<file path="config.mk">
export PLATFORM = ihp-sg13g2
export DESIGN_NAME = assoc_wb_cache
export DESIGN_NICKNAME = d
export VERILOG_FILES = /design/src/rtl/assoc_wb_cache.sv
export SDC_FILE = /design/constraint.sdc
export NUM_CORES = 2
export LEC_CHECK = 0
export ABC_CLOCK_PERIOD_IN_PS = 2300
export BUFFER_PORTS_ARGS = -buffer_cell sg13g2_buf_1
export CAP_MARGIN = 20
export CORE_UTILIZATION = 40
export CTS_BUF_LIST = sg13g2_buf_4 sg13g2_buf_8
export DETAILED_ROUTE_END_ITERATION = 6
export GPL_TIMING_DRIVEN = 0
export PLACE_DENSITY = 0.62
export SYNTH_ARGS = -nofsm -noshare
export SYNTH_HDL_FRONTEND = slang
export SYNTH_SLANG_ARGS = --single-unit
</file>
<file path="constraint.sdc">
create_clock -name clk -period 2.3 [get_ports clk]
set_input_delay 0.46 -clock clk [delete_from_list [all_inputs] [get_ports clk]]
set_output_delay 0.46 -clock clk [all_outputs]
set_load 0.01 [all_outputs]
</file>
<file path="src/rtl/assoc_wb_cache.sv">
// assoc_wb_cache: N-way set-associative, write-back, write-allocate cache. One line holds one
// DATA_WIDTH word. Replacement is per-set round-robin, but an invalid way is always used first.
// Only one request is in flight at a time.
//
// Ports:
//   clk, rst_n                  clock and asynchronous active-low reset
//   cpu_req_valid/cpu_req_ready CPU request handshake (ready only in IDLE)
//   cpu_addr, cpu_we, cpu_wdata request byte address, write enable and write data
//   cpu_rsp_valid, cpu_rdata    one-cycle response pulse; rdata holds between responses
//   hit, miss                   hit qualifies the response; miss pulses in COMPARE
//   mem_req_valid, mem_req_we   backing-memory request (we=1 writeback, we=0 refill)
//   mem_addr, mem_wdata         line address (offset bits zero) and writeback data
//   mem_ack, mem_rdata          one-cycle transfer-done pulse and refill data
module assoc_wb_cache #(
    parameter int unsigned DATA_WIDTH   = 32,
    parameter int unsigned ADDR_WIDTH   = 16,
    parameter int unsigned TAG_WIDTH    = 10,
    parameter int unsigned OFFSET_WIDTH = 2,
    parameter int unsigned WAYS         = 2
) (
    input  logic                  clk,
    input  logic                  rst_n,
    input  logic                  cpu_req_valid,
    output logic                  cpu_req_ready,
    input  logic [ADDR_WIDTH-1:0] cpu_addr,
    input  logic                  cpu_we,
    input  logic [DATA_WIDTH-1:0] cpu_wdata,
    output logic                  cpu_rsp_valid,
    output logic [DATA_WIDTH-1:0] cpu_rdata,
    output logic                  hit,
    output logic                  miss,
    output logic                  mem_req_valid,
    output logic                  mem_req_we,
    output logic [ADDR_WIDTH-1:0] mem_addr,
    output logic [DATA_WIDTH-1:0] mem_wdata,
    input  logic                  mem_ack,
    input  logic [DATA_WIDTH-1:0] mem_rdata
);
    localparam int unsigned INDEX_WIDTH = ADDR_WIDTH - TAG_WIDTH - OFFSET_WIDTH;
    localparam int unsigned SETS        = 1 << INDEX_WIDTH;
    localparam int unsigned WAY_BITS    = (WAYS > 1) ? $clog2(WAYS) : 1;

    typedef enum logic [2:0] {StIdle, StCompare, StWriteback, StRefill, StRespond} state_e;

    state_e                 state_q;
    logic [WAYS-1:0]        valid_q [SETS];
    logic [WAYS-1:0]        dirty_q [SETS];
    logic [WAY_BITS-1:0]    rr_q    [SETS];
    logic [TAG_WIDTH-1:0]   tag_q   [SETS][WAYS];
    logic [DATA_WIDTH-1:0]  data_q  [SETS][WAYS];

    logic [TAG_WIDTH-1:0]   req_tag_q;
    logic [INDEX_WIDTH-1:0] req_idx_q;
    logic                   req_we_q;
    logic [DATA_WIDTH-1:0]  req_wdata_q;
    logic                   req_hit_q;
    logic [WAY_BITS-1:0]    way_q;      // hit way on a hit, victim way on a miss
    logic                   from_rr_q;  // victim was chosen by the round-robin pointer

    // The lookup runs in IDLE on the live address so COMPARE can present registered results.
    logic [INDEX_WIDTH-1:0] lk_idx;
    logic [TAG_WIDTH-1:0]   lk_tag;
    logic                   lk_hit;
    logic                   lk_free;
    logic [WAY_BITS-1:0]    lk_hit_way;
    logic [WAY_BITS-1:0]    lk_victim;
    logic [DATA_WIDTH-1:0]  lk_data;
    logic                   unused_offset;

    assign lk_idx        = cpu_addr[OFFSET_WIDTH +: INDEX_WIDTH];
    assign lk_tag        = cpu_addr[ADDR_WIDTH-1 -: TAG_WIDTH];
    assign lk_data       = data_q[lk_idx][lk_hit_way];
    assign unused_offset = ^cpu_addr[OFFSET_WIDTH-1:0];

    always_comb begin
        lk_hit     = 1'b0;
        lk_hit_way = '0;
        lk_free    = 1'b0;
        lk_victim  = rr_q[lk_idx];
        for (int w = 0; w < int'(WAYS); w++) begin
            if (!lk_hit && valid_q[lk_idx][w] && tag_q[lk_idx][w] == lk_tag) begin
                lk_hit     = 1'b1;
                lk_hit_way = WAY_BITS'(w);
            end
            if (!lk_free && !valid_q[lk_idx][w]) begin
                lk_free   = 1'b1;
                lk_victim = WAY_BITS'(w);
            end
        end
    end

    logic [TAG_WIDTH-1:0]  vic_tag;
    logic [DATA_WIDTH-1:0] vic_data;
    logic                  vic_dirty;

    assign vic_tag   = tag_q[req_idx_q][way_q];
    assign vic_data  = data_q[req_idx_q][way_q];
    assign vic_dirty = valid_q[req_idx_q][way_q] && dirty_q[req_idx_q][way_q];

    always_ff @(posedge clk or negedge rst_n) begin
        if (!rst_n) begin
            state_q       <= StIdle;
            for (int s = 0; s < int'(SETS); s++) begin
                valid_q[s] <= '0;
                dirty_q[s] <= '0;
                rr_q[s]    <= '0;
            end
            req_tag_q     <= '0;
            req_idx_q     <= '0;
            req_we_q      <= 1'b0;
            req_wdata_q   <= '0;
            req_hit_q     <= 1'b0;
            way_q         <= '0;
            from_rr_q     <= 1'b0;
            cpu_req_ready <= 1'b0;
            cpu_rsp_valid <= 1'b0;
            cpu_rdata     <= '0;
            hit           <= 1'b0;
            miss          <= 1'b0;
            mem_req_valid <= 1'b0;
            mem_req_we    <= 1'b0;
            mem_addr      <= '0;
            mem_wdata     <= '0;
        end else begin
            cpu_rsp_valid <= 1'b0;
            hit           <= 1'b0;
            miss          <= 1'b0;
            unique case (state_q)
                StIdle: begin
                    if (cpu_req_valid && cpu_req_ready) begin
                        req_tag_q     <= lk_tag;
                        req_idx_q     <= lk_idx;
                        req_we_q      <= cpu_we;
                        req_wdata_q   <= cpu_wdata;
                        req_hit_q     <= lk_hit;
                        way_q         <= lk_hit ? lk_hit_way : lk_victim;
                        from_rr_q     <= !lk_hit && !lk_free;
                        cpu_req_ready <= 1'b0;
                        // Response/miss flags are registered here so they are valid in COMPARE.
                        if (lk_hit) begin
                            cpu_rsp_valid <= 1'b1;
                            hit           <= 1'b1;
                            cpu_rdata     <= cpu_we ? cpu_wdata : lk_data;
                        end else begin
                            miss <= 1'b1;
                        end
                        state_q <= StCompare;
                    end else begin
                        cpu_req_ready <= 1'b1;
                    end
                end
                StCompare: begin
                    if (req_hit_q) begin
                        if (req_we_q) dirty_q[req_idx_q][way_q] <= 1'b1;
                        cpu_req_ready <= 1'b1;
                        state_q       <= StIdle;
                    end else if (vic_dirty) begin
                        mem_req_valid <= 1'b1;
                        mem_req_we    <= 1'b1;
                        mem_addr      <= {vic_tag, req_idx_q, {OFFSET_WIDTH{1'b0}}};
                        mem_wdata     <= vic_data;
                        state_q       <= StWriteback;
                    end else begin
                        mem_req_valid <= 1'b1;
                        mem_req_we    <= 1'b0;
                        mem_addr      <= {req_tag_q, req_idx_q, {OFFSET_WIDTH{1'b0}}};
                        state_q       <= StRefill;
                    end
                end
                StWriteback: begin
                    if (mem_ack) begin
                        mem_req_valid <= 1'b0;
                        state_q       <= StRefill;
                    end
                end
                StRefill: begin
                    // After a writeback, valid drops for one cycle before the refill is issued.
                    if (!mem_req_valid) begin
                        mem_req_valid <= 1'b1;
                        mem_req_we    <= 1'b0;
                        mem_addr      <= {req_tag_q, req_idx_q, {OFFSET_WIDTH{1'b0}}};
                    end else if (mem_ack) begin
                        mem_req_valid              <= 1'b0;
                        valid_q[req_idx_q][way_q]  <= 1'b1;
                        dirty_q[req_idx_q][way_q]  <= req_we_q;
                        if (from_rr_q) begin
                            rr_q[req_idx_q] <= (rr_q[req_idx_q] == WAY_BITS'(WAYS - 1)) ?
                                               '0 : rr_q[req_idx_q] + 1'b1;
                        end
                        cpu_rsp_valid <= 1'b1;
                        cpu_rdata     <= req_we_q ? req_wdata_q : mem_rdata;
                        state_q       <= StRespond;
                    end
                end
                StRespond: begin
                    cpu_req_ready <= 1'b1;
                    state_q       <= StIdle;
                end
                default: state_q <= StIdle;
            endcase
        end
    end

    // Data and tag arrays carry no reset; a write miss installs the merged word directly.
    always_ff @(posedge clk) begin
        if (state_q == StCompare && req_hit_q && req_we_q) begin
            data_q[req_idx_q][way_q] <= req_wdata_q;
        end
        if (state_q == StRefill && mem_req_valid && mem_ack) begin
            data_q[req_idx_q][way_q] <= req_we_q ? req_wdata_q : mem_rdata;
            tag_q[req_idx_q][way_q]  <= req_tag_q;
        end
    end

endmodule

</file>
# Yosys cells after proc, flatten, opt, wreduce, memory -nomap -nowiden
# Memory sizes are Yosys's and may differ from the RTL's.
# Index checks and enable logic that the tools add are counted.
dict set report classes {
  eq_ne 15
  bitwise 71
  n_mux 162
  magnitude_cmp 8
  reduce_logical 33
  n_addsub 1
}
# cell count
set op_table {}
lappend op_table {{2-to-1 mux 32 bit} 17}
lappend op_table {{2-to-1 mux 64 bit} 2}
lappend op_table {{one-hot mux 32 bit (2 select lines)} 2}
lappend op_table {{2-to-1 mux 1 bit} 103}
lappend op_table {{bitwise OR 1 bit} 64}
lappend op_table {{bitwise OR 32 bit} 2}
lappend op_table {{2-to-1 mux 16 bit} 3}
lappend op_table {{2-to-1 mux 10 bit} 4}
lappend op_table {{bitwise mux 32 bit} 1}
lappend op_table {{demux 32 bit (select 1 bit)} 1}
lappend op_table {{one-hot mux 16 bit (2 select lines)} 1}
lappend op_table {{binary-select mux 2 bit (select 4 bit)} 3}
lappend op_table {{equality test 10 bit} 2}
lappend op_table {{2-to-1 mux 20 bit} 1}
lappend op_table {{!= test 2 bit, second input constant} 9}
lappend op_table {{bitwise mux 16 bit} 1}
lappend op_table {{2-to-1 mux 2 bit} 8}
lappend op_table {{logical AND 1 bit} 14}
lappend op_table {{2-to-1 mux 3 bit} 4}
lappend op_table {{one-hot mux 3 bit (4 select lines)} 1}
lappend op_table {{AND reduction 3 bit} 4}
lappend op_table {{demux 10 bit (select 1 bit)} 1}
lappend op_table {{greater-or-equal comparator 5 bit, second input constant} 2}
lappend op_table {{inverter 4 -> 5 bit} 2}
lappend op_table {{24 further kinds} 38}
dict set report totals {
  register_bits 219
  memories 2
  out_inout_bits 86
  inputBits 85
  ram_bits 1344
  elab_cells 357
}
# name words word_bits read_ports rd_ports_with_merged_regs write_ports line
set memory_table {}
lappend memory_table {data_q 16 64 2 0 1 50} ;# logic [DATA_WIDTH-1:0] data_q [SETS][WAYS];
lappend memory_table {tag_q 16 20 2 0 1 49} ;# logic [TAG_WIDTH-1:0] tag_q [SETS][WAYS];

# Depth between registers and ports, before layout
dict set report logic_depth {
  ltp_word 18
  ltp_mapped 17
  depth_no_buf 10
}

# Worst setup path after synthesis
# Ideal clock, no wire load.
dict set report synth_timing {
  path_kind {input port to flip-flop}
  start {input cpu_addr[2]}
  end {register cpu_rdata[13]}
  setup_slack_ns -0.019
  path_stages 15
  setup_time_ns 0.119
  path_buffers 5
  t_arrival_ns 2.200
  required_time_ns 2.181
  path_cell_list {buf_16 -> buf_16 -> mux2_1 -> mux4_1 -> mux2_1 -> nor4_2 -> nand4_1 -> or4_1 -> buf_4 -> a21oi_2 -> buf_8 -> buf_16 -> mux2_2 -> mux2_1 -> a21o_1}
}
dict set report synth_via {
  elab_chain_len 18
  elab_cells_between_ends 25
  classes_between {eq/ne: 3; mux: 13; bitwise: 2; reduce/logical: 5; memory: 2}
}
# element line
set synth_rtl {}
lappend synth_rtl {{start: declaration} 25} ;# input logic [ADDR_WIDTH-1:0] cpu_addr,
lappend synth_rtl {{parallel branches: the longest is 18 deep, another holds memory (16 x 20 bit)} -}
lappend synth_rtl {{end signal: assignment} 143} ;# cpu_rdata <= cpu_we ? cpu_wdata : lk_data;
lappend synth_rtl {{end signal: assignment} 191} ;# cpu_rdata <= req_we_q ? req_wdata_q : mem_rdata;
lappend synth_rtl {{end: declaration} 29} ;# output logic [DATA_WIDTH-1:0] cpu_rdata,
# Several ways; the timed one is not identified. The select of a mux whose other input is x is not followed.
# A chain may end at the register's enable or synchronous reset.

# Worst setup path after layout
dict set report layout_timing {
  start {input cpu_addr[5]}
  end {register cpu_rdata[20]}
}
# The elaborated chain is that of the path after synthesis.

==> results by group <==
Clock tree
  – TritonCTS clock tree: built
  – CTS Buffer Depth: 4
  – CTS buffer count: between 200 and 250
  – H-Tree Depth: 5
  – Root Buffer Master: buf_8
  – Clock sink total: 1561
  – Worst-Skew Late Latency: 0.53 ns
  – CTS clk-pin slew, worst paths: ~0.040 ns

Power and ir drop
  – Comb pwr share: 35.2%
  – Overall Power: approximately 100 mW
  – Seq pwr share: 49.5%
  – P per Cell Area: 569 nW/um2
  – Sw Ratio: between 20 and 30%
  – Clock power frac: 15.4%
  – Max IR drop VDD: 16.7 mV
  – Switching pwr: ~29 mW
  – Total internal power: 72.6 mW
  – Leakage: 13500 nW

Synthesis
  – Largest family of logic cells by synthesized area: multiplexers
  – Sequential cell area fraction in the yosys report: about half
  – Mean Syn Cell Area: 22.3 um2
  – XOR/XNOR Fraction of Synth Area: less than 1%
  – Cell Area, Synth: 151000 um2
  – #FFs+latches synth: about 1600
  – Count of cell types in the netlist: 39
  – Synth Instances: 6764
  – Yosys warnings: 1
  – Proportion of synthesized area in mux cells: about 27%
  – Simple-gate portion of the synthesized area: between 8 and 9%
  – Compound-gate portion of the synthesized area: 8.58%
  – Ys flop type: dfrbpq_1

Critical path
  – Setup crit start kind: primary input
  – CP Max Fanout: 8
  – Worst Setup End Kind: flop
  – CP cell instances: buf_4 -> inv_2 -> buf_2 -> buf_4 -> mux4_1 -> xnor2_1 -> and4_2 -> buf_2 -> a21oi_2 -> buf_8 -> buf_16 -> buf_16 -> mux2_1 -> mux2_1 -> a21o_1
  – Critical setup path kind: primary input to flop
  – Slowest Stage Delay on Critical Path: 0.35 ns
  – Slowest stage cell, crit path: mux4_1
  – Crit path required time: 2.71 ns
  – Worst endpoint data arrival time: about 2.9 ns

Routing
  – Vias per cell: around 7.3
  – Post-Route WL: 500000 um
  – Avg WL per Cell: 54.0 um
  – Post-route ant nets: 0
  – Drt drc: 0
  – Initial DRC count: 6221
  – Vias: ~67000
  – Router iterations before antenna repair: 5

GRT
  – Grt ovf: 0
  – Largest net degree at the start of global routing: 17
  – Gr usage total: 14.7%
  – Number of global-route vias before repair: ~65000
  – Initial antenna violation count: 13
  – First-pass GRT wire length: approximately 660000 um

STA
  – Fin Clk Skew: 0.0261 ns
  – RSZ-0062 raised after global routing: yes
  – Final hold vios: 0
  – F_max: just over 400 MHz
  – Count of final setup violators: 36
  – Final min period: between 2 and 2.5 ns
  – Fin. max-slew vios: 0
  – Max-slew headroom: 75.4%
  – Setup ws final: -0.140 ns
  – Setup_tns: -3.58 ns
  – Pins over their fanout limit: 2
  – Final period util: 106%
  – Actual slew at the worst max-slew pin: 0.617 ns

Cells and area
  – Nets: between 9000 and 10000
  – Final Util: between 40 and 50%
  – Area delta synth->final: 18.0%
  – Share of layout cells above drive strength 1: between 10% and 20%

Die
  – # IOs: 171
  – Num rows: 162
  – Die Y: 649 um
  – Core box area: 376000 um2
  – Starting Density: 40.1%
  – Die X-Extent: 649 um
  – Number of well taps: 0
  – DIE AREA: 422000 um2

Place
  – Dpl ws: -2.30 ns
  – Routability Congestion: 0.562
  – Hpwl dp: 403000 um
  – Port bufs: 151

Run
  – Max-cap violations: 0

Status
  – Status: finished, violations left
  – Failing checks: max-fanout violations, negative setup slack

Min path
  – HP Class: primary input to flop
area by class of cell:
type / instances / area (um2)
Antenna cell: 8 / 43.5
Buffer: 827 / 9370
Clock buffer: 252 / 5940
Clock inverter: 4 / 39.9
Fill cell: 20859 / 198000
Inverter: 27 / 151
Multi-Input combinational cell: 4346 / 66300
Sequential cell: 1561 / 76500
Tie cell: 1346 / 9770
Timing Repair Buffer: 885 / 9940
cell usage after synthesis (2+ instances only):
| cell type | n | area share, % |
|---|---|---|
| buf_1 | 352 | 1.7 |
| mux2_2 | 5 | 0.066 |
| buf_8 | 32 | 0.50 |
| nor3_1 | 8 | 0.048 |
| nand4_1 | 2 | 0.014 |
| a21oi_2 | 3 | 0.029 |
| buf_4 | 89 | 0.86 |
| mux4_1 | 824 | 21 |
| o21ai_1 | 679 | 4.1 |
| buf_2 | 340 | 2.0 |
| or2_1 | 6 | 0.036 |
| inv_1 | 25 | 0.090 |
| nand3_1 | 27 | 0.16 |
| nor3_2 | 7 | 0.076 |
| a21oi_1 | 669 | 4.0 |
| nand2b_1 | 42 | 0.25 |
| nand2_1 | 774 | 3.7 |
| inv_2 | 2 | 0.0096 |
| mux2_1 | 494 | 5.9 |
| a22oi_1 | 17 | 0.12 |
| dfrbpq_1 | 1561 | 51 |
| and2_1 | 65 | 0.39 |
| xor2_1 | 15 | 0.14 |
| nor2_1 | 574 | 2.8 |
| nor4_2 | 4 | 0.058 |
| a21o_1 | 36 | 0.30 |
| a221oi_1 | 2 | 0.019 |
| nor4_1 | 3 | 0.022 |
| xnor2_1 | 15 | 0.14 |
| buf_16 | 15 | 0.45 |
| nor2b_1 | 69 | 0.41 |
path summary, 6_finish.rpt:
kind,cells after the start,from,slack (ns),endpoint
hold / removal,2,cpu_wdata[9],0.18,req_wdata_q[9]
min in group asynchronous,2,rst_n,0.81,mem_wdata[1]
setup reg to reg,10,way_q,-0.03,mem_wdata[22]
hold reg to reg,2,mem_addr[11],0.28,mem_addr[11]
max in group asynchronous,6,rst_n,0.33,dirty_q[4]
setup / recovery,15,cpu_addr[5],-0.14,cpu_rdata[20]
per-stage QoR:
step	instances	instance area [um2]	hold WS, ns
2_1_floorplan	8108	161000	0.262
3_3_place_gp	8259	162000	0.273
3_5_place_dp	8912	167000	0.275
4_1_cts	9223	176000	0.00803
5_1_grt	9250	178000	0.00292
6_report	9256	178000	0.180
per-layer routing:
metal / part of all wire [%] / global-route usage (%) / wire [um]
Metal3: 45 / 24.2 / 226000
Metal2: 44 / 32.0 / 221000
Metal4: 9.5 / 3.02 / 47500
Metal5: 1.1 / 0.504 / 5550
logic make-up (layout without fill, tap and decap cells):
kind of cell	Yosys count	in the layout
other cells	2	1354
buf+inv	855	1995
xor+xnor	30	30
mux	1323	1323
compound gates	1406	1406
simple gates	1587	1587
flops	1561	1561
power groups by stage:
stage,sequential (mW),combinational (mW),clock (mW)
6_report,50.1,35.7,15.6
5_1_grt,50.5,37.1,16.3
4_1_cts,49.9,34.5,15.3
3_5_place_dp,50.3,33.1,0
3_3_place_gp,50.2,31.0,0
2_1_floorplan,49.0,22.1,0
registers in the layout, summed over array words and instances (netlist names), 3 cells and up:
signal / flops
valid_q: 32
state_q: 3
data_q: 1024
req_idx_q: 4
req_wdata_q: 32
dirty_q: 32
mem_addr: 14
cpu_rdata: 32
req_tag_q: 10
tag_q: 320
rr_q: 16
mem_wdata: 32
worst max-delay path, delay by kind of cell:
kind,cells,cell delay [ns]
and+or+nand+nor,1,0.27
muxes,3,0.62
AOI/OAI and AO/OA,2,0.23
buffers and inverters,8,1.14
xor gates and xnor gates,1,0.11
placed cells by master, fill, tap and decap left out, types with 9 or more instances in the layout:
cell type  instances
a21o_1            36
a21oi_1          609
a21oi_2           63
a22oi_1           17
and2_1            61
buf_1            710
buf_16            38
buf_2            540
buf_4            266
buf_8            403
dfrbpq_1        1545
dfrbpq_2          16
inv_1             27
mux2_1           491
mux4_1           824
nand2_1          773
nand2b_1          42
nand3_1           27
nor2_1           565
nor2_2             9
nor2b_1           69
nor3_2             9
o21ai_1          679
tiehi           1344
xnor2_1           15
xor2_1            15
repair_timing:
item                                    CTS  global route
endpoints found under the hold margin     6             1
setup buffers                            50            24
hold buffers                              6             1
gates resized for setup                 770           289
setup endpoints to repair              1438          1118
pin swaps                                34            34
Note: power is estimated with default switching activity, not from simulation.
